This design was run with modified .lib files in place of the original ASAP7 PDK's. Gate delays, capacitances and power were changed (see the excerpt below), so these are not the results of the original ASAP7. The PDK's .lef, .gds and wire RC files are unchanged.

## src/rtl/alu_pwr_ctrl_pkg.sv

```systemverilog
// Shared definitions for the ALU power-sequencing controller: state encodings
// and default delay constants.
package alu_pwr_pkg;

  typedef enum logic [2:0] {
    PS_OFF     = 3'd0,
    PS_PWR_UP  = 3'd1,
    PS_ISO_REL = 3'd2,
    PS_ON      = 3'd3,
    PS_ISO_SET = 3'd4
  } pwr_state_e;

  // Plain constants for the state register, kept in step with the enum above.
  localparam logic [2:0] ST_OFF     = 3'd0;
  localparam logic [2:0] ST_PWR_UP  = 3'd1;
  localparam logic [2:0] ST_ISO_REL = 3'd2;
  localparam logic [2:0] ST_ON      = 3'd3;
  localparam logic [2:0] ST_ISO_SET = 3'd4;

  localparam int DEF_IDLE_TIMEOUT = 16;
  localparam int DEF_PWR_UP_DLY   = 4;
  localparam int DEF_ISO_HOLD     = 1;
  localparam int DEF_ISO_SETUP    = 2;
  localparam int DEF_CNT_W        = 8;

endpackage

```

## src/rtl/alu_pwr_ctrl_if.sv

```systemverilog
// Request/power-control bundle between the op issuer, the ALU domain pins
// and the power-sequencing controller.
interface alu_pwr_ctrl_if;

  logic       op_req;
  logic       op_ack;
  logic       sleep_req;
  logic       wake_req;
  logic       alu_busy;
  logic       alu_start;
  logic       alu_pwr_en;
  logic       iso_en;
  logic       alu_dom_rst;
  logic       pwr_on;
  logic [2:0] pwr_state;

  // master: requester plus ALU domain side; slave: the controller
  modport master (
    output op_req, sleep_req, wake_req, alu_busy,
    input  op_ack, alu_start, alu_pwr_en, iso_en, alu_dom_rst, pwr_on, pwr_state
  );

  modport slave (
    input  op_req, sleep_req, wake_req, alu_busy,
    output op_ack, alu_start, alu_pwr_en, iso_en, alu_dom_rst, pwr_on, pwr_state
  );

endinterface

```

## src/rtl/alu_pwr_ctrl_pwr_dly_timer.sv

```systemverilog
// Loadable down-counter shared by every timed power state; done is high
// whenever the count reads zero.
module pwr_dly_timer #(
  parameter int CNT_W = 8
) (
  input  logic             clk,
  input  logic             rst,
  input  logic             load,
  input  logic [CNT_W-1:0] load_val,
  output logic             done
);

  logic [CNT_W-1:0] cnt;

  always_ff @(posedge clk) begin
    if (rst) begin
      cnt <= '0;
    end else if (load) begin
      cnt <= load_val;
    end else if (cnt != '0) begin
      cnt <= cnt - CNT_W'(1);
    end
  end

  assign done = (cnt == '0);

endmodule

```

## src/rtl/alu_pwr_ctrl.sv

```systemverilog
// Power-sequencing controller for the gated ALU domain: wakes on demand,
// gates the ALU start strobe, and powers down on sleep request or idle timeout.
module alu_pwr_ctrl
  import alu_pwr_pkg::*;
#(
  parameter int IDLE_TIMEOUT = DEF_IDLE_TIMEOUT,
  parameter int PWR_UP_DLY   = DEF_PWR_UP_DLY,
  parameter int ISO_HOLD     = DEF_ISO_HOLD,
  parameter int ISO_SETUP    = DEF_ISO_SETUP,
  parameter int CNT_W        = DEF_CNT_W
) (
  input logic          clk,
  input logic          rst,
  alu_pwr_ctrl_if.slave bus
);

  // Timer reload values: a state lasting N cycles exits on the cycle the count reads 0.
  localparam logic [CNT_W-1:0] PU_LD   = CNT_W'(PWR_UP_DLY - 1);
  localparam logic [CNT_W-1:0] IR_LD   = CNT_W'(ISO_HOLD - 1);
  localparam logic [CNT_W-1:0] IS_LD   = CNT_W'(ISO_SETUP - 1);
  localparam logic [CNT_W-1:0] IT_LAST = CNT_W'((IDLE_TIMEOUT > 0) ? IDLE_TIMEOUT - 1 : 0);
  localparam logic             IT_EN   = (IDLE_TIMEOUT != 0);

  logic [2:0]       state;
  logic [2:0]       state_nxt;
  logic [CNT_W-1:0] idle_cnt;
  logic [CNT_W-1:0] tmr_val;
  logic             tmr_load;
  logic             tmr_done;
  logic             ack;
  logic             idle_now;
  logic             idle_hit;

  assign idle_now = !bus.op_req && !bus.alu_busy;
  assign idle_hit = IT_EN && idle_now && (idle_cnt >= IT_LAST);

  always_comb begin
    state_nxt = state;
    ack       = 1'b0;
    case (state)
      ST_OFF: begin
        if (bus.op_req || bus.wake_req) state_nxt = ST_PWR_UP;
      end
      ST_PWR_UP: begin
        if (tmr_done) state_nxt = ST_ISO_REL;
      end
      ST_ISO_REL: begin
        if (tmr_done) state_nxt = ST_ON;
      end
      ST_ON: begin
        // Busy blocks both sleep and ack; sleep outranks a pending op.
        if (!bus.alu_busy) begin
          if (bus.sleep_req) begin
            state_nxt = ST_ISO_SET;
          end else if (bus.op_req) begin
            ack = 1'b1;
          end else if (idle_hit) begin
            state_nxt = ST_ISO_SET;
          end
        end
      end
      ST_ISO_SET: begin
        if (tmr_done) state_nxt = ST_OFF;
      end
      default: state_nxt = ST_OFF;
    endcase
  end

  always_comb begin
    tmr_load = (state_nxt != state);
    case (state_nxt)
      ST_PWR_UP:  tmr_val = PU_LD;
      ST_ISO_REL: tmr_val = IR_LD;
      ST_ISO_SET: tmr_val = IS_LD;
      default:    tmr_val = '0;
    endcase
  end

  always_ff @(posedge clk) begin
    if (rst) begin
      state <= ST_OFF;
    end else begin
      state <= state_nxt;
    end
  end

  pwr_dly_timer #(
    .CNT_W (CNT_W)
  ) u_tmr (
    .clk      (clk),
    .rst      (rst),
    .load     (tmr_load),
    .load_val (tmr_val),
    .done     (tmr_done)
  );

  // Held at zero outside ON, so entering ON always starts a fresh idle count.
  always_ff @(posedge clk) begin
    if (rst) begin
      idle_cnt <= '0;
    end else if ((state != ST_ON) || !idle_now) begin
      idle_cnt <= '0;
    end else if (idle_cnt != '1) begin
      idle_cnt <= idle_cnt + CNT_W'(1);
    end
  end

  assign bus.op_ack      = ack && !rst;
  assign bus.alu_start   = ack && !rst;
  assign bus.alu_pwr_en  = (state != ST_OFF);
  assign bus.iso_en      = (state != ST_ON);
  assign bus.alu_dom_rst = (state == ST_OFF) || (state == ST_PWR_UP);
  assign bus.pwr_on      = (state == ST_ON);
  assign bus.pwr_state   = state;

endmodule

```

## src/flat_wrapper.sv

```systemverilog
// flat-port wrapper written by rule: the top's interface ports become plain ports
module alu_pwr_ctrl_flat import alu_pwr_pkg::*;
#(
  parameter int IDLE_TIMEOUT = DEF_IDLE_TIMEOUT,
  parameter int PWR_UP_DLY   = DEF_PWR_UP_DLY,
  parameter int ISO_HOLD     = DEF_ISO_HOLD,
  parameter int ISO_SETUP    = DEF_ISO_SETUP,
  parameter int CNT_W        = DEF_CNT_W
)
  (clk, rst, bus_op_req, bus_sleep_req, bus_wake_req, bus_alu_busy, bus_op_ack, bus_alu_start, bus_alu_pwr_en, bus_iso_en, bus_alu_dom_rst, bus_pwr_on, bus_pwr_state);
  alu_pwr_ctrl_if bus_i ();
  input logic clk;
  input logic rst;
  input wire logic [$bits(bus_i.op_req)-1:0] bus_op_req;
  input wire logic [$bits(bus_i.sleep_req)-1:0] bus_sleep_req;
  input wire logic [$bits(bus_i.wake_req)-1:0] bus_wake_req;
  input wire logic [$bits(bus_i.alu_busy)-1:0] bus_alu_busy;
  output wire logic [$bits(bus_i.op_ack)-1:0] bus_op_ack;
  output wire logic [$bits(bus_i.alu_start)-1:0] bus_alu_start;
  output wire logic [$bits(bus_i.alu_pwr_en)-1:0] bus_alu_pwr_en;
  output wire logic [$bits(bus_i.iso_en)-1:0] bus_iso_en;
  output wire logic [$bits(bus_i.alu_dom_rst)-1:0] bus_alu_dom_rst;
  output wire logic [$bits(bus_i.pwr_on)-1:0] bus_pwr_on;
  output wire logic [$bits(bus_i.pwr_state)-1:0] bus_pwr_state;
  assign bus_i.op_req = bus_op_req;
  assign bus_i.sleep_req = bus_sleep_req;
  assign bus_i.wake_req = bus_wake_req;
  assign bus_i.alu_busy = bus_alu_busy;
  assign bus_op_ack = bus_i.op_ack;
  assign bus_alu_start = bus_i.alu_start;
  assign bus_alu_pwr_en = bus_i.alu_pwr_en;
  assign bus_iso_en = bus_i.iso_en;
  assign bus_alu_dom_rst = bus_i.alu_dom_rst;
  assign bus_pwr_on = bus_i.pwr_on;
  assign bus_pwr_state = bus_i.pwr_state;
  alu_pwr_ctrl #(.IDLE_TIMEOUT(IDLE_TIMEOUT), .PWR_UP_DLY(PWR_UP_DLY), .ISO_HOLD(ISO_HOLD), .ISO_SETUP(ISO_SETUP), .CNT_W(CNT_W)) u_core (.clk(clk), .rst(rst), .bus(bus_i));
endmodule
```

## config.mk

```make
export PLATFORM = asap7
export DESIGN_NAME = alu_pwr_ctrl_flat
export DESIGN_NICKNAME = d
export VERILOG_FILES = /design/src/rtl/alu_pwr_ctrl_pkg.sv /design/src/rtl/alu_pwr_ctrl_if.sv /design/src/rtl/alu_pwr_ctrl_pwr_dly_timer.sv /design/src/rtl/alu_pwr_ctrl.sv /design/src/flat_wrapper.sv
export SDC_FILE = /design/constraint.sdc
export NUM_CORES = 1
export LEC_CHECK = 0
export ABC_AREA = 0
export BC_NLDM_LIB_FILES = /design/modified/asap7sc7p5t_AO_RVT_FF_nldm_211120.lib /design/modified/asap7sc7p5t_INVBUF_RVT_FF_nldm_220122.lib /design/modified/asap7sc7p5t_OA_RVT_FF_nldm_211120.lib /design/modified/asap7sc7p5t_SIMPLE_RVT_FF_nldm_211120.lib /design/modified/asap7sc7p5t_SEQ_RVT_FF_nldm_220123.lib
export BUFFER_PORTS_ARGS = -buffer_cell BUFx2_ASAP7_75t_R
export CAP_MARGIN = 0
export CORE_MARGIN = 2.5
export CORE_UTILIZATION = 40
export CORNER = BC
export CTS_CLUSTER_SIZE = 16
export DETAILED_ROUTE_END_ITERATION = 16
export HOLD_SLACK_MARGIN = 8.0
export PLACE_DENSITY = 0.71
export SYNTH_ARGS = -nofsm -noshare
export SYNTH_HDL_FRONTEND = slang
export SYNTH_HIERARCHICAL = 1
export SYNTH_MINIMUM_KEEP_SIZE = 0
export SYNTH_SLANG_ARGS = --single-unit
```

## constraint.sdc

```tcl
# times in ps, capacitances in fF
create_clock -name clk -period 360 [get_ports clk]
set_input_delay 90 -clock clk [delete_from_list [all_inputs] [get_ports clk]]
set_output_delay 90 -clock clk [all_outputs]
set_load 2 [all_outputs]
```

## asap7_excerpts/config.mk

```make
# Some lines of asap7/config.mk
# The design's config.mk overrides what is set with ?=.
export DONT_USE_CELLS          = *x1p*_ASAP7* *xp*_ASAP7*
export DONT_USE_CELLS          += SDF* ICG*
export PLACE_DENSITY ?= 0.60
export MIN_ROUTING_LAYER       ?= M2
export MIN_CLK_ROUTING_LAYER   ?= M4
export MAX_ROUTING_LAYER       ?= M7
```

## asap7_excerpts/tech.lef

```lef
# Some lines of asap7/lef/asap7_tech_1x_201209.lef
LAYER M2
  TYPE ROUTING ;
  DIRECTION HORIZONTAL ;
  WIDTH 0.018 ;
  PITCH 0.045 0.036 ;
END M2
LAYER M3
  TYPE ROUTING ;
  DIRECTION VERTICAL ;
  PITCH 0.036 ;
  WIDTH 0.018 ;
END M3
LAYER M4
  TYPE ROUTING ;
  DIRECTION HORIZONTAL ;
  PITCH 0.048 ;
  WIDTH 0.024 ;
END M4
LAYER M5
  TYPE ROUTING ;
  DIRECTION VERTICAL ;
  PITCH 0.048 ;
  WIDTH 0.024 ;
END M5
LAYER M6
  TYPE ROUTING ;
  DIRECTION HORIZONTAL ;
  PITCH 0.064 ;
  WIDTH 0.032 ;
END M6
LAYER M7
  TYPE ROUTING ;
  DIRECTION VERTICAL ;
  PITCH 0.064 ;
  WIDTH 0.032 ;
  TYPE ROUTING ;
  DIRECTION VERTICAL ;
END M7
# Some lines of asap7/lef/asap7sc7p5t_28_R_1x_220121a.lef
SITE asap7sc7p5t
  CLASS CORE ;
  SIZE 0.054 BY 0.270 ;
END asap7sc7p5t
```

## asap7_excerpts/setRC.tcl

```tcl
# Some lines of asap7/setRC.tcl
# Resistance in kohm and capacitance in fF, per um of wire. Final timing uses extracted values instead.
set_layer_rc -layer M2 -resistance 4.62311E-02 -capacitance 1.84542E-01
set_layer_rc -layer M3 -resistance 3.63251E-02 -capacitance 1.53955E-01
set_layer_rc -layer M4 -resistance 2.03083E-02 -capacitance 1.89434E-01
set_layer_rc -layer M5 -resistance 1.93005E-02 -capacitance 1.71593E-01
set_layer_rc -layer M6 -resistance 1.18619E-02 -capacitance 1.76146E-01
set_layer_rc -layer M7 -resistance 1.25311E-02 -capacitance 1.47030E-01
set_wire_rc -signal -resistance 3.23151E-02 -capacitance 1.73323E-01
set_wire_rc -clock -resistance 5.13971E-02 -capacitance 1.44549E-01
```

## asap7_excerpts/modified/cells.lib

```liberty
/* Modified .lib (not the original ASAP7 values) */
/* Excerpt of the modified library that the flow read. It holds, for a selection of cell families,
   the type with the most instances after synthesis (run 1). It also covers part of the worst setup
   path after synthesis (run 1). Some of that path's arcs have their delay table, with only the
   index points near the path's slews and loads. The other tables are samples, cut to their first
   index points. All files have the units and conditions of the first. Other cells, attributes and
   tables are omitted. */
/* /design/modified/asap7sc7p5t_AO_RVT_FF_nldm_211120.lib (modified) */
library (asap7sc7p5t_AO_RVT_FF_nldm_211120) {
  delay_model : table_lookup;
  capacitive_load_unit (1,ff);
  leakage_power_unit : "1pW";
  time_unit : "1ps";
  voltage_unit : "1V";
  nom_voltage : 0.77;
  lu_table_template (delay_template_7x7_x1) {
    variable_1 : input_net_transition;
    variable_2 : total_output_net_capacitance;
  }
  cell (AOI21x1_ASAP7_75t_R) {
    area : 0.11664;
    leakage_power () {
      value : 84.0243;
    }
    pin (Y) {
      direction : output;
      function : "(!A1 * !B) + (!A2 * !B)";
      timing () {
        related_pin : "A1";
        timing_sense : negative_unate;
        timing_type : combinational;
        cell_rise (delay_template_7x7_x1) {
          index_1 ("5, 10, 20");
          index_2 ("0.36, 0.72");
          values ( \
            "6.44559, 7.56472", \
            "7.46102, 8.70515", \
            "8.85029, 10.2828" \
          );
        }
      }
    }
    pin (A1) {
      direction : input;
      capacitance : 1.05382;
    }
    pin (A2) {
      direction : input;
      capacitance : 0.926304;
    }
    pin (B) {
      direction : input;
      capacitance : 1.05538;
    }
  }
}
/* /design/modified/asap7sc7p5t_INVBUF_RVT_FF_nldm_220122.lib (modified) */
library (asap7sc7p5t_INVBUF_RVT_FF_nldm_211120) {
  lu_table_template (delay_template_7x7_x1) {
    variable_1 : input_net_transition;
    variable_2 : total_output_net_capacitance;
  }
  cell (BUFx2_ASAP7_75t_R) {
    area : 0.0729;
    leakage_power () {
      value : 143.515;
    }
    pin (Y) {
      direction : output;
      function : "A";
      timing () {
        related_pin : "A";
        timing_sense : positive_unate;
        timing_type : combinational;
        cell_rise (delay_template_7x7_x1) {
          index_1 ("10, 20");
          index_2 ("1.44, 2.88, 5.76");
          values ( \
            "9.91875, 11.5105, 14.342", \
            "11.8043, 13.3861, 16.2104" \
          );
        }
      }
    }
    pin (A) {
      direction : input;
      capacitance : 0.588583;
    }
  }
  cell (INVx1_ASAP7_75t_R) {
    area : 0.04374;
    leakage_power () {
      value : 49.9028;
    }
    pin (Y) {
      direction : output;
      function : "!A";
      timing () {
        related_pin : "A";
        timing_sense : negative_unate;
        timing_type : combinational;
        cell_rise (delay_template_7x7_x1) {
          index_1 ("5, 10");
          index_2 ("1.44, 2.88");
          values ( \
            "5.40021, 8.31334", \
            "6.66703, 9.56703" \
          );
        }
      }
    }
    pin (A) {
      direction : input;
      capacitance : 0.738413;
    }
  }
}
/* /design/modified/asap7sc7p5t_OA_RVT_FF_nldm_211120.lib (modified) */
library (asap7sc7p5t_OA_RVT_FF_nldm_211120) {
  lu_table_template (delay_template_7x7_x1) {
    variable_1 : input_net_transition;
    variable_2 : total_output_net_capacitance;
  }
  power_lut_template (power_template_7x7_x1) {
    variable_1 : input_transition_time;
    variable_2 : total_output_net_capacitance;
  }
  cell (OA21x2_ASAP7_75t_R) {
    area : 0.10206;
    leakage_power () {
      value : 119.577;
    }
    pin (Y) {
      direction : output;
      function : "(A1 * B) + (A2 * B)";
      timing () {
        related_pin : "A1";
        timing_sense : positive_unate;
        timing_type : combinational;
        cell_rise (delay_template_7x7_x1) {
          index_1 ("5, 10");
          index_2 ("1.44, 2.88");
          values ( \
            "9.46806, 11", \
            "10.3528, 11.885" \
          );
        }
      }
      internal_power () {
        related_pin : "B";
        when : "(!A1 * A2)";
        rise_power (power_template_7x7_x1) {
          index_1 ("5, 10");
          index_2 ("1.44, 2.88, 5.76");
          values ( \
            "0.137082, 0.143426, 0.150495", \
            "0.133357, 0.13928, 0.146725" \
          );
        }
      }
    }
    pin (A1) {
      direction : input;
      capacitance : 0.686376;
    }
    pin (A2) {
      direction : input;
      capacitance : 0.719824;
    }
    pin (B) {
      direction : input;
      capacitance : 0.706316;
    }
  }
}
/* /design/modified/asap7sc7p5t_SIMPLE_RVT_FF_nldm_211120.lib (modified) */
library (asap7sc7p5t_SIMPLE_RVT_FF_nldm_250407) {
  lu_table_template (delay_template_7x7) {
    variable_1 : input_net_transition;
    variable_2 : total_output_net_capacitance;
  }
  power_lut_template (power_template_7x7) {
    variable_1 : input_transition_time;
    variable_2 : total_output_net_capacitance;
  }
  cell (AND2x2_ASAP7_75t_R) {
    area : 0.08748;
    cell_leakage_power : 72.1977;
    leakage_power () {
      value : 72.1977;
    }
    pin (Y) {
      direction : output;
      function : "(A * B)";
      timing () {
        related_pin : "A";
        timing_sense : positive_unate;
        timing_type : combinational;
        cell_rise (delay_template_7x7) {
          index_1 ("5, 10, 20");
          index_2 ("1.44, 2.88, 5.76");
          values ( \
            "14.22, 16.6549, 20.8551", \
            "15.1692, 17.6017, 21.7964", \
            "16.8631, 19.3085, 23.5156" \
          );
        }
      }
      internal_power () {
        related_pin : "B";
        rise_power (power_template_7x7) {
          index_1 ("5, 10, 20");
          index_2 ("1.44, 2.88");
          values ( \
            "0.375358, 0.387893", \
            "0.369682, 0.380639", \
            "0.362539, 0.369316" \
          );
        }
      }
    }
    pin (A) {
      direction : input;
      capacitance : 0.503319;
    }
    pin (B) {
      direction : input;
      capacitance : 0.51354;
    }
  }
  cell (NAND2x1_ASAP7_75t_R) {
    area : 0.08748;
    cell_leakage_power : 105.153;
    leakage_power () {
      value : 105.153;
    }
    pin (Y) {
      direction : output;
      function : "(!A) + (!B)";
      timing () {
        related_pin : "A";
        timing_sense : negative_unate;
        timing_type : combinational;
        cell_rise (delay_template_7x7) {
          index_1 ("5, 10, 20");
          index_2 ("0.72, 1.44");
          values ( \
            "5.9713, 7.51304", \
            "7.23336, 8.78431", \
            "9.46661, 11.312" \
          );
        }
      }
    }
    pin (A) {
      direction : input;
      capacitance : 0.863184;
    }
    pin (B) {
      direction : input;
      capacitance : 0.86444;
    }
  }
  cell (NOR2x1_ASAP7_75t_R) {
    area : 0.08748;
    cell_leakage_power : 71.5617;
    leakage_power () {
      value : 71.5617;
    }
    pin (Y) {
      direction : output;
      function : "(!A * !B)";
      timing () {
        related_pin : "A";
        timing_sense : negative_unate;
        timing_type : combinational;
        cell_rise (delay_template_7x7) {
          index_1 ("5, 10");
          index_2 ("0.72, 1.44, 2.88");
          values ( \
            "4.87375, 6.23068, 8.88466", \
            "5.74918, 7.14942, 9.81667" \
          );
        }
      }
    }
    pin (A) {
      direction : input;
      capacitance : 0.882446;
    }
    pin (B) {
      direction : input;
      capacitance : 0.894394;
    }
  }
  cell (OR3x1_ASAP7_75t_R) {
    area : 0.08748;
    cell_leakage_power : 96.1048;
    leakage_power () {
      value : 96.1048;
    }
    pin (Y) {
      direction : output;
      function : "(A) + (B) + (C)";
      timing () {
        related_pin : "C";
        timing_sense : positive_unate;
        timing_type : combinational;
        cell_fall (delay_template_7x7) {
          index_1 ("20, 40");
          index_2 ("0.72, 1.44, 2.88");
          values ( \
            "25.2388, 28.1251, 32.9392", \
            "28.1215, 31.1031, 36.0562" \
          );
        }
      }
    }
    pin (A) {
      direction : input;
      capacitance : 0.758286;
    }
    pin (B) {
      direction : input;
      capacitance : 0.711297;
    }
    pin (C) {
      direction : input;
      capacitance : 0.749671;
    }
  }
  cell (OR5x1_ASAP7_75t_R) {
    area : 0.11664;
    pin (Y) {
      direction : output;
      function : "(A) + (B) + (C) + (D) + (E)";
      timing () {
        related_pin : "E";
        timing_sense : positive_unate;
        timing_type : combinational;
        cell_fall (delay_template_7x7) {
          index_1 ("5, 10");
          index_2 ("0.72, 1.44, 2.88");
          values ( \
            "35.6044, 39.1922, 45.0135", \
            "36.5486, 40.1275, 45.9612" \
          );
        }
      }
    }
    pin (A) {
      direction : input;
      capacitance : 0.658114;
    }
    pin (B) {
      direction : input;
      capacitance : 0.606074;
    }
    pin (C) {
      direction : input;
      capacitance : 0.60375;
    }
    pin (D) {
      direction : input;
      capacitance : 0.604221;
    }
    pin (E) {
      direction : input;
      capacitance : 0.651513;
    }
  }
  cell (TIELOx1_ASAP7_75t_R) {
    area : 0.04374;
    cell_leakage_power : 2.12198;
    leakage_power () {
      value : 2.12198;
    }
    pin (L) {
      direction : output;
      function : "0";
    }
  }
  cell (XNOR2x1_ASAP7_75t_R) {
    area : 0.17496;
    cell_leakage_power : 122.397;
    leakage_power () {
      value : 122.397;
    }
    pin (Y) {
      direction : output;
      function : "(A * B) + (!A * !B)";
      timing () {
        related_pin : "A";
        timing_sense : non_unate;
        timing_type : combinational;
        cell_rise (delay_template_7x7) {
          index_1 ("5, 10");
          index_2 ("0.72, 1.44");
          values ( \
            "8.37714, 10.6155", \
            "10.1492, 12.3454" \
          );
        }
      }
    }
    pin (A) {
      direction : input;
      capacitance : 1.89978;
    }
    pin (B) {
      direction : input;
      capacitance : 1.92014;
    }
  }
}
/* /design/modified/asap7sc7p5t_SEQ_RVT_FF_nldm_220123.lib (modified) */
library (asap7sc7p5t_SEQ_RVT_FF_nldm_220123) {
  lu_table_template (delay_template_7x7) {
    variable_1 : input_net_transition;
    variable_2 : total_output_net_capacitance;
  }
  power_lut_template (passive_power_template_7x1) {
    variable_1 : input_transition_time;
  }
  cell (DFFHQNx1_ASAP7_75t_R) {
    area : 0.2916;
    leakage_power () {
      value : 256.187;
    }
    pin (QN) {
      direction : output;
      function : "IQN";
      timing () {
        related_pin : "CLK";
        timing_sense : non_unate;
        timing_type : rising_edge;
        cell_rise (delay_template_7x7) {
          index_1 ("5, 10");
          index_2 ("0.72, 1.44, 2.88");
          values ( \
            "30.0419, 33.0067, 37.8543", \
            "31.4417, 34.3712, 39.2243" \
          );
        }
      }
    }
    pin (CLK) {
      direction : input;
      capacitance : 0.600311;
      internal_power () {
        when : "(!D * !QN)";
        fall_power (passive_power_template_7x1) {
          index_1 ("5, 10");
          values ( \
            "0.540154, 0.535794" \
          );
        }
      }
    }
    pin (D) {
      direction : input;
      capacitance : 0.714552;
    }
    ff (IQN,IQNN) {
      clocked_on : "CLK";
      next_state : "!D";
    }
  }
}
```

(results with the modified .lib)
# Word level (Yosys, flattened, before mapping)
# Index checks and enable logic that the tools add are counted.
# op_classes
n_eq_ne	9
n_reduce_logical	16
addsub	2
n_mux	16
n_lt_le_gt_ge	1
# op_table
op	n
3-bit two-way mux	8
8-bit two-way mux	2
3-bit one-hot mux with 5 select lines	1
8-bit by 1-bit adder with 8-bit output (second input constant)	1
8-bit by 4-bit >= comparator with 1-bit output (second input constant)	1
8-bit zero test	1
8-bit inequality test (second input constant)	1
8-bit nonzero test	1
8-bit by 1-bit subtractor with 8-bit output (second input constant)	1
3-bit by 1-bit equality test with 1-bit output (second input constant)	2
3-bit by 2-bit equality test with 1-bit output (second input constant)	2
3-bit equality test (second input constant)	2
1-bit zero test	4
1-bit two-way mux	4
2-bit one-hot mux with 2 select lines	1
1-bit logical AND	3
3-bit zero test	1
1-bit logical OR	3
3-bit by 2-bit inequality test with 1-bit output (second input constant)	1
3-bit inequality test	1
3-bit nonzero test	1
2-bit nonzero test	1
2-bit OR reduction	1
# word_totals
input_bits	6
output_inout_bits	9
reg_bits	19

# Logic depth before layout (Yosys ltp)
# Gate-level depths: netlist (run 1).
# depth
depth_word	11
mapped_depth	12
ltp_nobuf	10

# Cells and area by module
# Netlist (run 1), hierarchy kept.
# by_module_without_submodules
mod	cells_per_inst	seq_area_each_um2	instances	area_each_um2
alu_pwr_ctrl	88	3.208	1	10.089
pwr_dly_timer	54	2.333	1	7.275

# Least setup slack after synthesis (run 1)
# OpenSTA, ideal clock, no wires.
# synth_timing
path_kind	input to output
from	in rst
to	out bus_op_ack
slack_ps	91.7
t_arrival_ps	178.3
cell_stages	4
cell_sequence	OR5x1 OR3x1 INVx1 BUFx2
# synth_via
elab_chain_cells	2
# synth_rtl
item	line	rtl
from (decl)	flat_wrapper.sv:13	input logic rst;
1-bit zero test	--	
1-bit logical AND	--	
to (decl)	flat_wrapper.sv:18	output wire logic [$bits(bus_i.op_ack)-1:0] bus_op_ack;
# No other way between the ends.

# Worst setup path after layout (run 1)
# layout_timing
from	in rst
to	out bus_alu_start
# layout_via
elab_chain_cells	2
# layout_rtl
item	line	rtl
1-bit zero test	alu_pwr_ctrl.sv:109	assign bus.alu_start = ack && !rst;
1-bit logical AND	alu_pwr_ctrl.sv:109	
to (decl)	flat_wrapper.sv:19	output wire logic [$bits(bus_i.alu_start)-1:0] bus_alu_start;
# No other way between the ends.

# The excerpt's cells in the synthesized netlist (run 1)
# synth_cell_usage
cell	n	area_um2
DFFHQNx1	19	5.540
INVx1	18	0.787
OA21x2	11	1.123
AND2x2	10	0.875
NAND2x1	7	0.612
NOR2x1	7	0.612
OR3x1	7	0.612
BUFx2	6	0.437
AOI21x1	4	0.467
XNOR2x1	1	0.175
OR5x1	1	0.117
TIELOx1	1	0.044
types not in the excerpt (21)	50	5.963
total	142	17.365

# Cell delays on the worst setup path before layout (run 1)
# OpenSTA, ideal clock, no wires.
# synth_path_start
path_kind	input to output
input_arrival_ps	90.0
# synth_path_arcs
cell	arc	edge_in_out	input_slew_ps	output_load_fF	cell_delay_ps	out_arrival_ps
OR5x1	E to Y	fall to fall	0.0	2.47	42.4	132.4
OR3x1	C to Y	fall to fall	23.2	0.74	25.8	158.2
INVx1	A to Y	fall to rise	9.9	2.59	9.0	167.2
BUFx2	A to Y	rise to rise	13.4	2.00	11.2	178.3
# synth_capture
t_arrival_ps	178.3
t_required_ps	270.0
slack_ps	91.7

(results with the modified .lib)
==> results.sh, run 1 <==
export IMPL_status="finished clean"
export IMPL_core_um2=40.58
export IMPL_drtIter0Drc=52
export IMPL_grtUsagem2_pct=5.869
export IMPL_cts_resized_gates=0
export IMPL_r2r_end="u_core/u_tmr/cnt[7]$_SDFFE_PP0P_"
export IMPL_cap_violations=0
export IMPL_final_cell_area_um2=19.36
export IMPL_syn_area_per_cell_um2=0.1223
export IMPL_die_h_um=11.59
export IMPL_critPathMaxFanout=7
export IMPL_dpl_cell_area_um2=19.04
export IMPL_rrSetupSlack_ps=124
export IMPL_worstMarginPinSlew_ps=59.49
export IMPL_min_delay_path_depth=1
export IMPL_cp_slowest_stage_delay_ps=46
export IMPL_hpwl_um=234.6
export IMPL_min_path_type="reg -> reg"
export IMPL_ir_drop_v=0.004655
export IMPL_setup_violations=0
export IMPL_worst_setup_path_end_kind="output pin"
export IMPL_critical_path_arrival_ps=193
export IMPL_postCtsSetupRepairBufs=0
export IMPL_hold_violations=0
export IMPL_wl_m4_um=50
export IMPL_grt_busiest_layer="M2"
export IMPL_p_per_area_mw_per_mm2=15980
export IMPL_cts_tree="done"
export IMPL_rr_worst_depth=8
export IMPL_worstHoldEndpoint="u_core/idle_cnt[0]$_SDFFE_PP0P_"
export IMPL_remaining_drc_errors=0
export IMPL_max_clock_freq_mhz=3528
export IMPL_clk_pin_slew_ps=18
export IMPL_m3_length_um=120
export IMPL_numPortBuffers=14
export IMPL_final_cells=201
export IMPL_m3_usage_pct=4.557
export IMPL_path_cells="BUFx2 -> OR5x1 -> OR3x1 -> INVx1 -> BUFx2"
export IMPL_gr_total_overflow=0
export IMPL_p_leak_nw=15.06
export IMPL_clock_sinks=19
export IMPL_path_common_cell="BUFx2"
export IMPL_finalCritPeriodShare_pct=78.73
export IMPL_io_pins=15
export IMPL_clk_latency_ps=24
export IMPL_synth_seq_cells=19
export IMPL_die_area_um2=134.3
export IMPL_totalWireLength_um=295
export IMPL_fin_tns_setup_ps=0
export IMPL_rows=23
export IMPL_wl_per_cell_um=1.468
export IMPL_clock_skew_final_ps=1.849
export IMPL_numCtsBuffers=3
export IMPL_timing_slew_headroom_pct=81.41
export IMPL_grtUsagem4_pct=2.187
export IMPL_synth_cells=142
export IMPL_die_w_um=11.59
export IMPL_wirelength_m2_um=116
export IMPL_clock_tree_buffer_depth=2
export IMPL_viasPerCell=6.025
export IMPL_grt_use_total_pct=2.796
export IMPL_netlist_area_um2=17.37
export IMPL_vias=1211
export IMPL_diodes=0
export IMPL_r2r_start="u_core/u_tmr/cnt[0]$_SDFFE_PP0P_"
export IMPL_grt_pass1_wl_um=506
export IMPL_slew_viol_final=0
export IMPL_drt_first_pass_iters=3
export IMPL_grt_pass1_vias=1144
export IMPL_critPathLaunchType="input port"
export IMPL_rsz0062_at_grt="no"
export IMPL_grt_max_degree=14
export IMPL_drt_antenna_violating_nets=0
export IMPL_synth_cell_types=33
export IMPL_ys_warn_count=34
export IMPL_root_buffer="BUFx2"
export IMPL_slowest_stage="OR5x1"
export IMPL_worst_endpoint_required_ps=270
export IMPL_period_needed_ps=283.4
export IMPL_fin_nets=162
export IMPL_gp_congestion=0.4981
export IMPL_min_from="u_core/idle_cnt[0]$_SDFFE_PP0P_"
export IMPL_drive_above_1_share_pct=36.77
export IMPL_h_tree_depth=1
export IMPL_path_class="in -> out"
export IMPL_dp_cells=197
export IMPL_ys_seq_area_share_pct=31.91
export IMPL_cts_hold_buf=0
export IMPL_syn2layout_area_growth_pct=11.50
export IMPL_start_util_pct=42.80
cells in the mapped netlist, drive strengths merged:
| cell type | n | area share [%] |
|---|---|---|
| DFFHQN | 19 | 32 |
| INV | 18 | 4.5 |
| OA21 | 11 | 6.5 |
| AND2 | 10 | 5.0 |
| BUF | 10 | 5.2 |
| OR3 | 8 | 4.1 |
| AND4 | 7 | 4.3 |
| NAND2 | 7 | 3.5 |
| NOR2 | 7 | 3.5 |
| AND3 | 6 | 3.1 |
| OR2 | 5 | 2.5 |
| AO21 | 4 | 2.0 |
| AOI21 | 4 | 2.7 |
| OA211 | 4 | 2.7 |
| AO32 | 3 | 2.0 |
| AOI211 | 3 | 3.0 |
| OAI21 | 3 | 2.0 |
| OA31 | 2 | 2.5 |
| OR4 | 2 | 1.2 |
| XNOR2 | 2 | 1.9 |
| AO211 | 1 | 1.3 |
| AO221 | 1 | 0.84 |
| AOI22 | 1 | 0.84 |
| OAI22 | 1 | 0.84 |
| OR5 | 1 | 0.67 |
| TIELO | 1 | 0.25 |
| XOR2 | 1 | 0.92 |
logic make-up after synthesis:
group / after synthesis / synth area share (%)
flops: 19 / 31.91
other cells: 1 / 0.2519
compound gates: 38 / 27.29
xor+xnor: 3 / 2.855
buf+inv: 28 / 9.740
simple gates: 53 / 27.96
critical path: cells and delay by family:
kind | cells | cell delay, ps
buf+inv | 3 | 30
simple gates | 2 | 72
area by class of cell:
type | instances | area, um^2
inverter | 18 | 0.7873
tap | 46 | 1.341
fill | 228 | 21.21
tie | 6 | 0.2624
clock buffer | 4 | 0.3208
multi-input combinational | 94 | 10.09
sequential | 19 | 5.540
timing repair buffer | 14 | 1.021
sequential cells by signal, summed over array words and instances (netlist names):
| signal | cells |
|---|---|
| u_core/bus.pwr_state | 3 |
| u_core/u_tmr/cnt | 8 |
| u_core/idle_cnt | 8 |
layer usage:
layer / part of all wire [%] / up-vias
M3: 41 / 55
M7: 0 / -
M6: 0 / 0
M2: 39 / 646
M4: 17 / 3
M5: 2.4 / 0
M1: - / 507
power by group:
group	internal [mW]	switching, mW	total [mW]
registers	0.0825	0.0244	0.107
clock network	0.0156	0.0276	0.0432
logic	0.0722	0.0871	0.159
how the worst max path moves through the flow:
stage,startpoint,to,slack [ps]
6_report,rst,bus_alu_start,77
5_1_grt,rst,bus_op_ack,74
4_1_cts,rst,bus_alu_start,77
3_5_place_dp,rst,bus_alu_start,77
3_3_place_gp,rst,bus_alu_start,78
2_1_floorplan,rst,bus_op_ack,92
placed cells by master (no fill, tap or decap), drive strengths merged, types with 6 or more instances in the layout:
cell,netlist,routed
TIELO,1,6
AND4,7,7
BUF,10,18
AND3,6,6
AND2,10,10
OR3,8,8
NOR2,7,7
DFFHQN,19,19
OA21,11,11
NAND2,7,7
INV,18,18
stage by stage:
stage                     total power [mW]  util [%]  setup slack, ps  hold WS, ps
after global routing                0.3243     47.72            73.50        42.32
after floorplan                     0.2684         -            91.66        39.40
after CTS                           0.3108     47.72            76.69        41.44
after global placement              0.2662     46.93            77.56        40.59
after detailed placement            0.2686     46.93            76.83        41.19
final                               0.3094     47.72            76.58        41.67
Power figures use the tool's default switching activity.
==> run 2: changes to the inputs <==
==> constraint.sdc (replaced) <==
# times in ps, capacitances in fF
create_clock -name clk -period 280 [get_ports clk]
set_input_delay 70 -clock clk [delete_from_list [all_inputs] [get_ports clk]]
set_output_delay 70 -clock clk [all_outputs]
set_load 2 [all_outputs]
(results with the modified .lib)
==> results.sh, run 2 (same netlist as run 1, synthesis figures left out) <==
export IMPL_status="finished clean"
export IMPL_postCtsSetupRepairBufs=0
export IMPL_m3_length_um=125
export IMPL_min_path_type="reg -> reg"
export IMPL_die_w_um=11.59
export IMPL_finalCritPeriodShare_pct=86.97
export IMPL_numPortBuffers=14
export IMPL_clock_sinks=19
export IMPL_period_needed_ps=243.5
export IMPL_gp_congestion=0.4986
export IMPL_holdWs_ps=41.60
export IMPL_path_common_cell="BUFx2"
export IMPL_critPathMaxFanout=7
export IMPL_gr_total_overflow=0
export IMPL_wl_m4_um=47
export IMPL_path_class="in -> out"
export IMPL_critPathTopFamily="simple AND/OR/NAND/NOR gates"
export IMPL_start_util_pct=42.80
export IMPL_h_tree_depth=1
export IMPL_regArea_um2=5.540
export IMPL_clock_skew_final_ps=2.256
export IMPL_setup_violations=0
export IMPL_final_common_cell="DFFHQNx1"
export IMPL_die_area_um2=134.3
export IMPL_clk_pin_slew_ps=18
export IMPL_cts_resized_gates=0
export IMPL_root_buffer="BUFx2"
export IMPL_r2r_end="u_core/u_tmr/cnt[2]$_SDFFE_PP0P_"
export IMPL_max_clock_freq_mhz=4106
export IMPL_wirelength_m2_um=115
export IMPL_worstHoldEndpoint="u_core/idle_cnt[0]$_SDFFE_PP0P_"
export IMPL_p_leak_nw=15.17
export IMPL_numCtsBuffers=3
export IMPL_fill_cells=211
export IMPL_grt_pass1_wl_um=505
export IMPL_viasPerCell=6.025
export IMPL_ir_drop_v=0.005917
export IMPL_totalWireLength_um=297
export IMPL_remaining_drc_errors=0
export IMPL_drive_above_1_share_pct=37.18
export IMPL_wl_per_cell_um=1.470
export IMPL_critPathLaunchType="input port"
export IMPL_io_pins=15
export IMPL_p_per_area_mw_per_mm2=20740
export IMPL_worst_setup_path_end_kind="output pin"
export IMPL_rr_worst_depth=6
export IMPL_drt_antenna_violating_nets=0
export IMPL_core_um2=40.58
export IMPL_r2r_start="u_core/idle_cnt[0]$_SDFFE_PP0P_"
export IMPL_clk_latency_ps=24
export IMPL_cts_tree="done"
export IMPL_min_delay_path_depth=1
export IMPL_path_cells="BUFx2 -> OR5x1 -> OR3x1 -> INVx1 -> BUFx2"
export IMPL_syn2layout_area_growth_pct=12.01
export IMPL_diodes=0
export IMPL_mostFrequentLayoutCells="DFFHQNx1, INVx1, BUFx2"
export IMPL_fin_nets=163
export IMPL_grt_pass1_vias=1137
export IMPL_die_h_um=11.59
export IMPL_vias=1217
export IMPL_critical_path_arrival_ps=174
export IMPL_fin_tns_setup_ps=0
export IMPL_min_from="u_core/idle_cnt[0]$_SDFFE_PP0P_"
export IMPL_timing_slew_headroom_pct=83.69
export IMPL_cts_hold_buf=0
export IMPL_rsz0062_at_grt="no"
export IMPL_worstMarginPinSlew_ps=52.18
export IMPL_hold_violations=0
export IMPL_slowest_stage="OR5x1"
export IMPL_hpwl_um=233.4
export IMPL_drt_first_pass_iters=2
export IMPL_grt_use_total_pct=2.817
export IMPL_rows=23
export IMPL_clock_tree_buffer_depth=2
export IMPL_critPathBufInv=3
export IMPL_rrSetupSlack_ps=56
export IMPL_slew_viol_final=0
export IMPL_drtIter0Drc=56
export IMPL_worst_endpoint_required_ps=210
export IMPL_cp_slowest_stage_delay_ps=46
export IMPL_multi_input_area_um2=10.09
export IMPL_grt_max_degree=14
export IMPL_cap_violations=0
-- run 2: per-stage QoR --
stage                     util [%]  worst slack, ps  cells  area, um^2  power (mW)
final                        47.93            36.48    202       19.45      0.4035
after global routing         47.93            31.40    202       19.45      0.4217
after CTS                    47.93            36.90    202       19.45      0.4052
after detailed placement     47.14            37.46    198       19.13      0.3509
after global placement       47.14            37.61    198       19.13      0.3478
after floorplan                  -            51.66    147       17.58      0.3451
-- run 2: how the worst max path moves through the flow --
stage	cells after the start	start	endpoint	slack [ps]
final	5	rst	bus_op_ack	36
after global routing	5	u_core/bus.pwr_state[2]$_SDFF_PP0_	bus_alu_start	31
after CTS	5	rst	bus_op_ack	37
after detailed placement	5	rst	bus_op_ack	37
after global placement	5	rst	bus_op_ack	38
after floorplan	4	rst	bus_op_ack	52
-- run 2: metal layers --
metal  vias to the layer above  share of wire (%)  global-route usage [%]
M3                          58                 42                   4.489
M1                         510                  -                       -
M5                           0                2.7                   1.448
M4                           3                 16                   2.217
M2                         646                 39                   5.873
M6                           0                  0                       0
M7                           -                  0                       0
-- run 2: power by group --
group          switching, mW  total, mW  internal [mW]
clock                 0.0349     0.0550         0.0201
combinational          0.113      0.210         0.0973
sequential            0.0322      0.138          0.106
total                  0.180      0.403          0.224
-- run 2: final cells by class --
class | instances | area share (%)
clock buffer | 4 | 1.649
tie | 6 | 1.349
tap | 46 | 6.897
timing repair buffer | 15 | 5.697
sequential | 19 | 28.49
multi-input combinational | 94 | 51.87
inverter | 18 | 4.048
==> run 3: changes to the inputs <==
--- a/config.mk
+++ b/config.mk
@@ -9,6 +9,7 @@
 export BC_NLDM_LIB_FILES = /design/modified/asap7sc7p5t_AO_RVT_FF_nldm_211120.lib /design/modified/asap7sc7p5t_INVBUF_RVT_FF_nldm_220122.lib /design/modified/asap7sc7p5t_OA_RVT_FF_nldm_211120.lib /design/modified/asap7sc7p5t_SIMPLE_RVT_FF_nldm_211120.lib /design/modified/asap7sc7p5t_SEQ_RVT_FF_nldm_220123.lib
 export BUFFER_PORTS_ARGS = -buffer_cell BUFx2_ASAP7_75t_R
 export CAP_MARGIN = 0
+export CORE_ASPECT_RATIO = 2
 export CORE_MARGIN = 2.5
 export CORE_UTILIZATION = 40
 export CORNER = BC
@@ -21,3 +22,4 @@
 export SYNTH_HIERARCHICAL = 1
 export SYNTH_MINIMUM_KEEP_SIZE = 0
 export SYNTH_SLANG_ARGS = --single-unit
+export TNS_END_PERCENT = 30
(results with the modified .lib)
==> results.sh, run 3 (same netlist as run 1, synthesis figures left out) <==
export IMPL_status="finished clean"
export IMPL_final_common_cell="DFFHQNx1"
export IMPL_wl_per_cell_um=1.396
export IMPL_gp_congestion=0.5193
export IMPL_final_cell_area_um2=20.00
export IMPL_multi_input_area_um2=10.09
export IMPL_cap_violations=0
export IMPL_vias=1211
export IMPL_finalCritPeriodShare_pct=87.27
export IMPL_rows=33
export IMPL_die_h_um=14.32
export IMPL_path_class="in -> out"
export IMPL_numCtsBuffers=3
export IMPL_clk_pin_slew_ps=20
export IMPL_clock_tree_buffer_depth=2
export IMPL_worst_endpoint_required_ps=210
export IMPL_drt_first_pass_iters=3
export IMPL_fill_cells=236
export IMPL_io_pins=15
export IMPL_max_clock_freq_mhz=4092
export IMPL_final_util_pct=48.91
export IMPL_die_area_um2=138.3
export IMPL_remaining_drc_errors=0
export IMPL_p_per_area_mw_per_mm2=20060
export IMPL_hpwl_um=256.8
export IMPL_regArea_um2=5.540
export IMPL_dp_cells=218
export IMPL_grt_max_degree=14
export IMPL_critPathLaunchType="input port"
export IMPL_worstMarginPinSlew_ps=54.55
export IMPL_totalWireLength_um=310
export IMPL_sw_frac_of_total_pct=45.88
export IMPL_post_place_ws_ps=36.52
export IMPL_worst_setup_path_end_kind="output pin"
export IMPL_timing_slew_headroom_pct=82.95
export IMPL_rsz0062_at_grt="no"
export IMPL_seqPwrFrac_pct=34.4
export IMPL_p_switching_mw=0.1841
export IMPL_drtIter0Drc=37
export IMPL_cts_resized_gates=0
export IMPL_fin_tns_setup_ps=0
export IMPL_ir_drop_v=0.006096
export IMPL_h_tree_depth=1
export IMPL_dpl_cell_area_um2=19.71
export IMPL_p_leak_nw=15.11
export IMPL_cts_tree="done"
export IMPL_final_cells=222
export IMPL_grt_use_total_pct=2.845
export IMPL_clock_skew_final_ps=2.321
export IMPL_combPwrFrac_pct=52.7
export IMPL_slew_viol_final=0
export IMPL_start_util_pct=42.46
export IMPL_pwr_share_clk_pct=13.0
export IMPL_root_buffer="BUFx2"
export IMPL_fin_nets=163
export IMPL_cts_hold_buf=0
export IMPL_clock_sinks=19
export IMPL_hold_violations=0
export IMPL_numPortBuffers=14
export IMPL_core_um2=40.90
export IMPL_layout_setup_ws_ps=35.64
export IMPL_p_int_mw=0.2172
export IMPL_syn2layout_area_growth_pct=15.20
export IMPL_die_w_um=9.658
export IMPL_gr_total_overflow=0
export IMPL_clk_latency_ps=24
export IMPL_critical_path_arrival_ps=174
export IMPL_drt_antenna_violating_nets=0
export IMPL_grt_pass1_wl_um=516
export IMPL_viasPerCell=5.455
export IMPL_drive_above_1_share_pct=37.18
export IMPL_critPathMaxFanout=7
export IMPL_setup_violations=0
export IMPL_diodes=0
export IMPL_period_needed_ps=244.4
export IMPL_mostFrequentLayoutCells="DFFHQNx1, INVx1, BUFx2"
export IMPL_postCtsSetupRepairBufs=0
export IMPL_grt_pass1_vias=1203
export IMPL_min_path_type="reg -> reg"
[run 3: cell types whose count changed in the layout (fill, tap and decap cells not counted), sizes merged]
cell / change
BUF: -1
INV: +1
[run 3: worst paths after layout]
kind | start | end | slack [ps] | depth (start not counted)
min reg2reg | u_core/idle_cnt[0]$_SDFFE_PP0P_ | u_core/idle_cnt[0]$_SDFFE_PP0P_ | 41 | 1
max | rst | bus_op_ack | 36 | 5
min | u_core/idle_cnt[0]$_SDFFE_PP0P_ | u_core/idle_cnt[0]$_SDFFE_PP0P_ | 41 | 1
max reg2reg | u_core/idle_cnt[0]$_SDFFE_PP0P_ | u_core/u_tmr/cnt[2]$_SDFFE_PP0P_ | 56 | 6
[run 3: power by group through the flow]
stage          clock, mW  combinational [mW]  sequential (mW)
5_1_grt           0.0561               0.223            0.140
6_report          0.0520               0.211            0.138
4_1_cts           0.0532               0.213            0.138
2_1_floorplan          0               0.214            0.131
3_5_place_dp           0               0.212            0.141
3_3_place_gp           0               0.210            0.140
[run 3: per-stage QoR]
stage	hold slack, ps	power, mW
finish	41.17	0.4014
global route	42.61	0.4191
CTS	41.25	0.4041
detailed placement	41.10	0.3532
global placement	40.66	0.3501
floorplan	39.40	0.3451
[run 3: routing by layer]
layer | GRT usage (%) | routed length, um
M2 | 4.405 | 97
M3 | 6.612 | 177
M4 | 1.850 | 28
M5 | 0.7670 | 6
M6 | 0 | 0
M7 | 0 | 0
[run 3: worst max-delay path, stage by stage]
cell,delay [ps]
BUFx2,13
OR5x1,46
OR3x1,26
INVx1,7
BUFx2,11
[run 3: final cells by class]
type / count / area share [%]
Sequential cell: 19 / 27.70
Clock buffer: 3 / 1.093
Timing Repair Buffer: 15 / 5.539
Tie cell: 6 / 1.312
Multi-Input combinational cell: 94 / 50.44
Inverter: 18 / 3.936
Tap cell: 66 / 9.621
Clock inverter: 1 / 0.3644
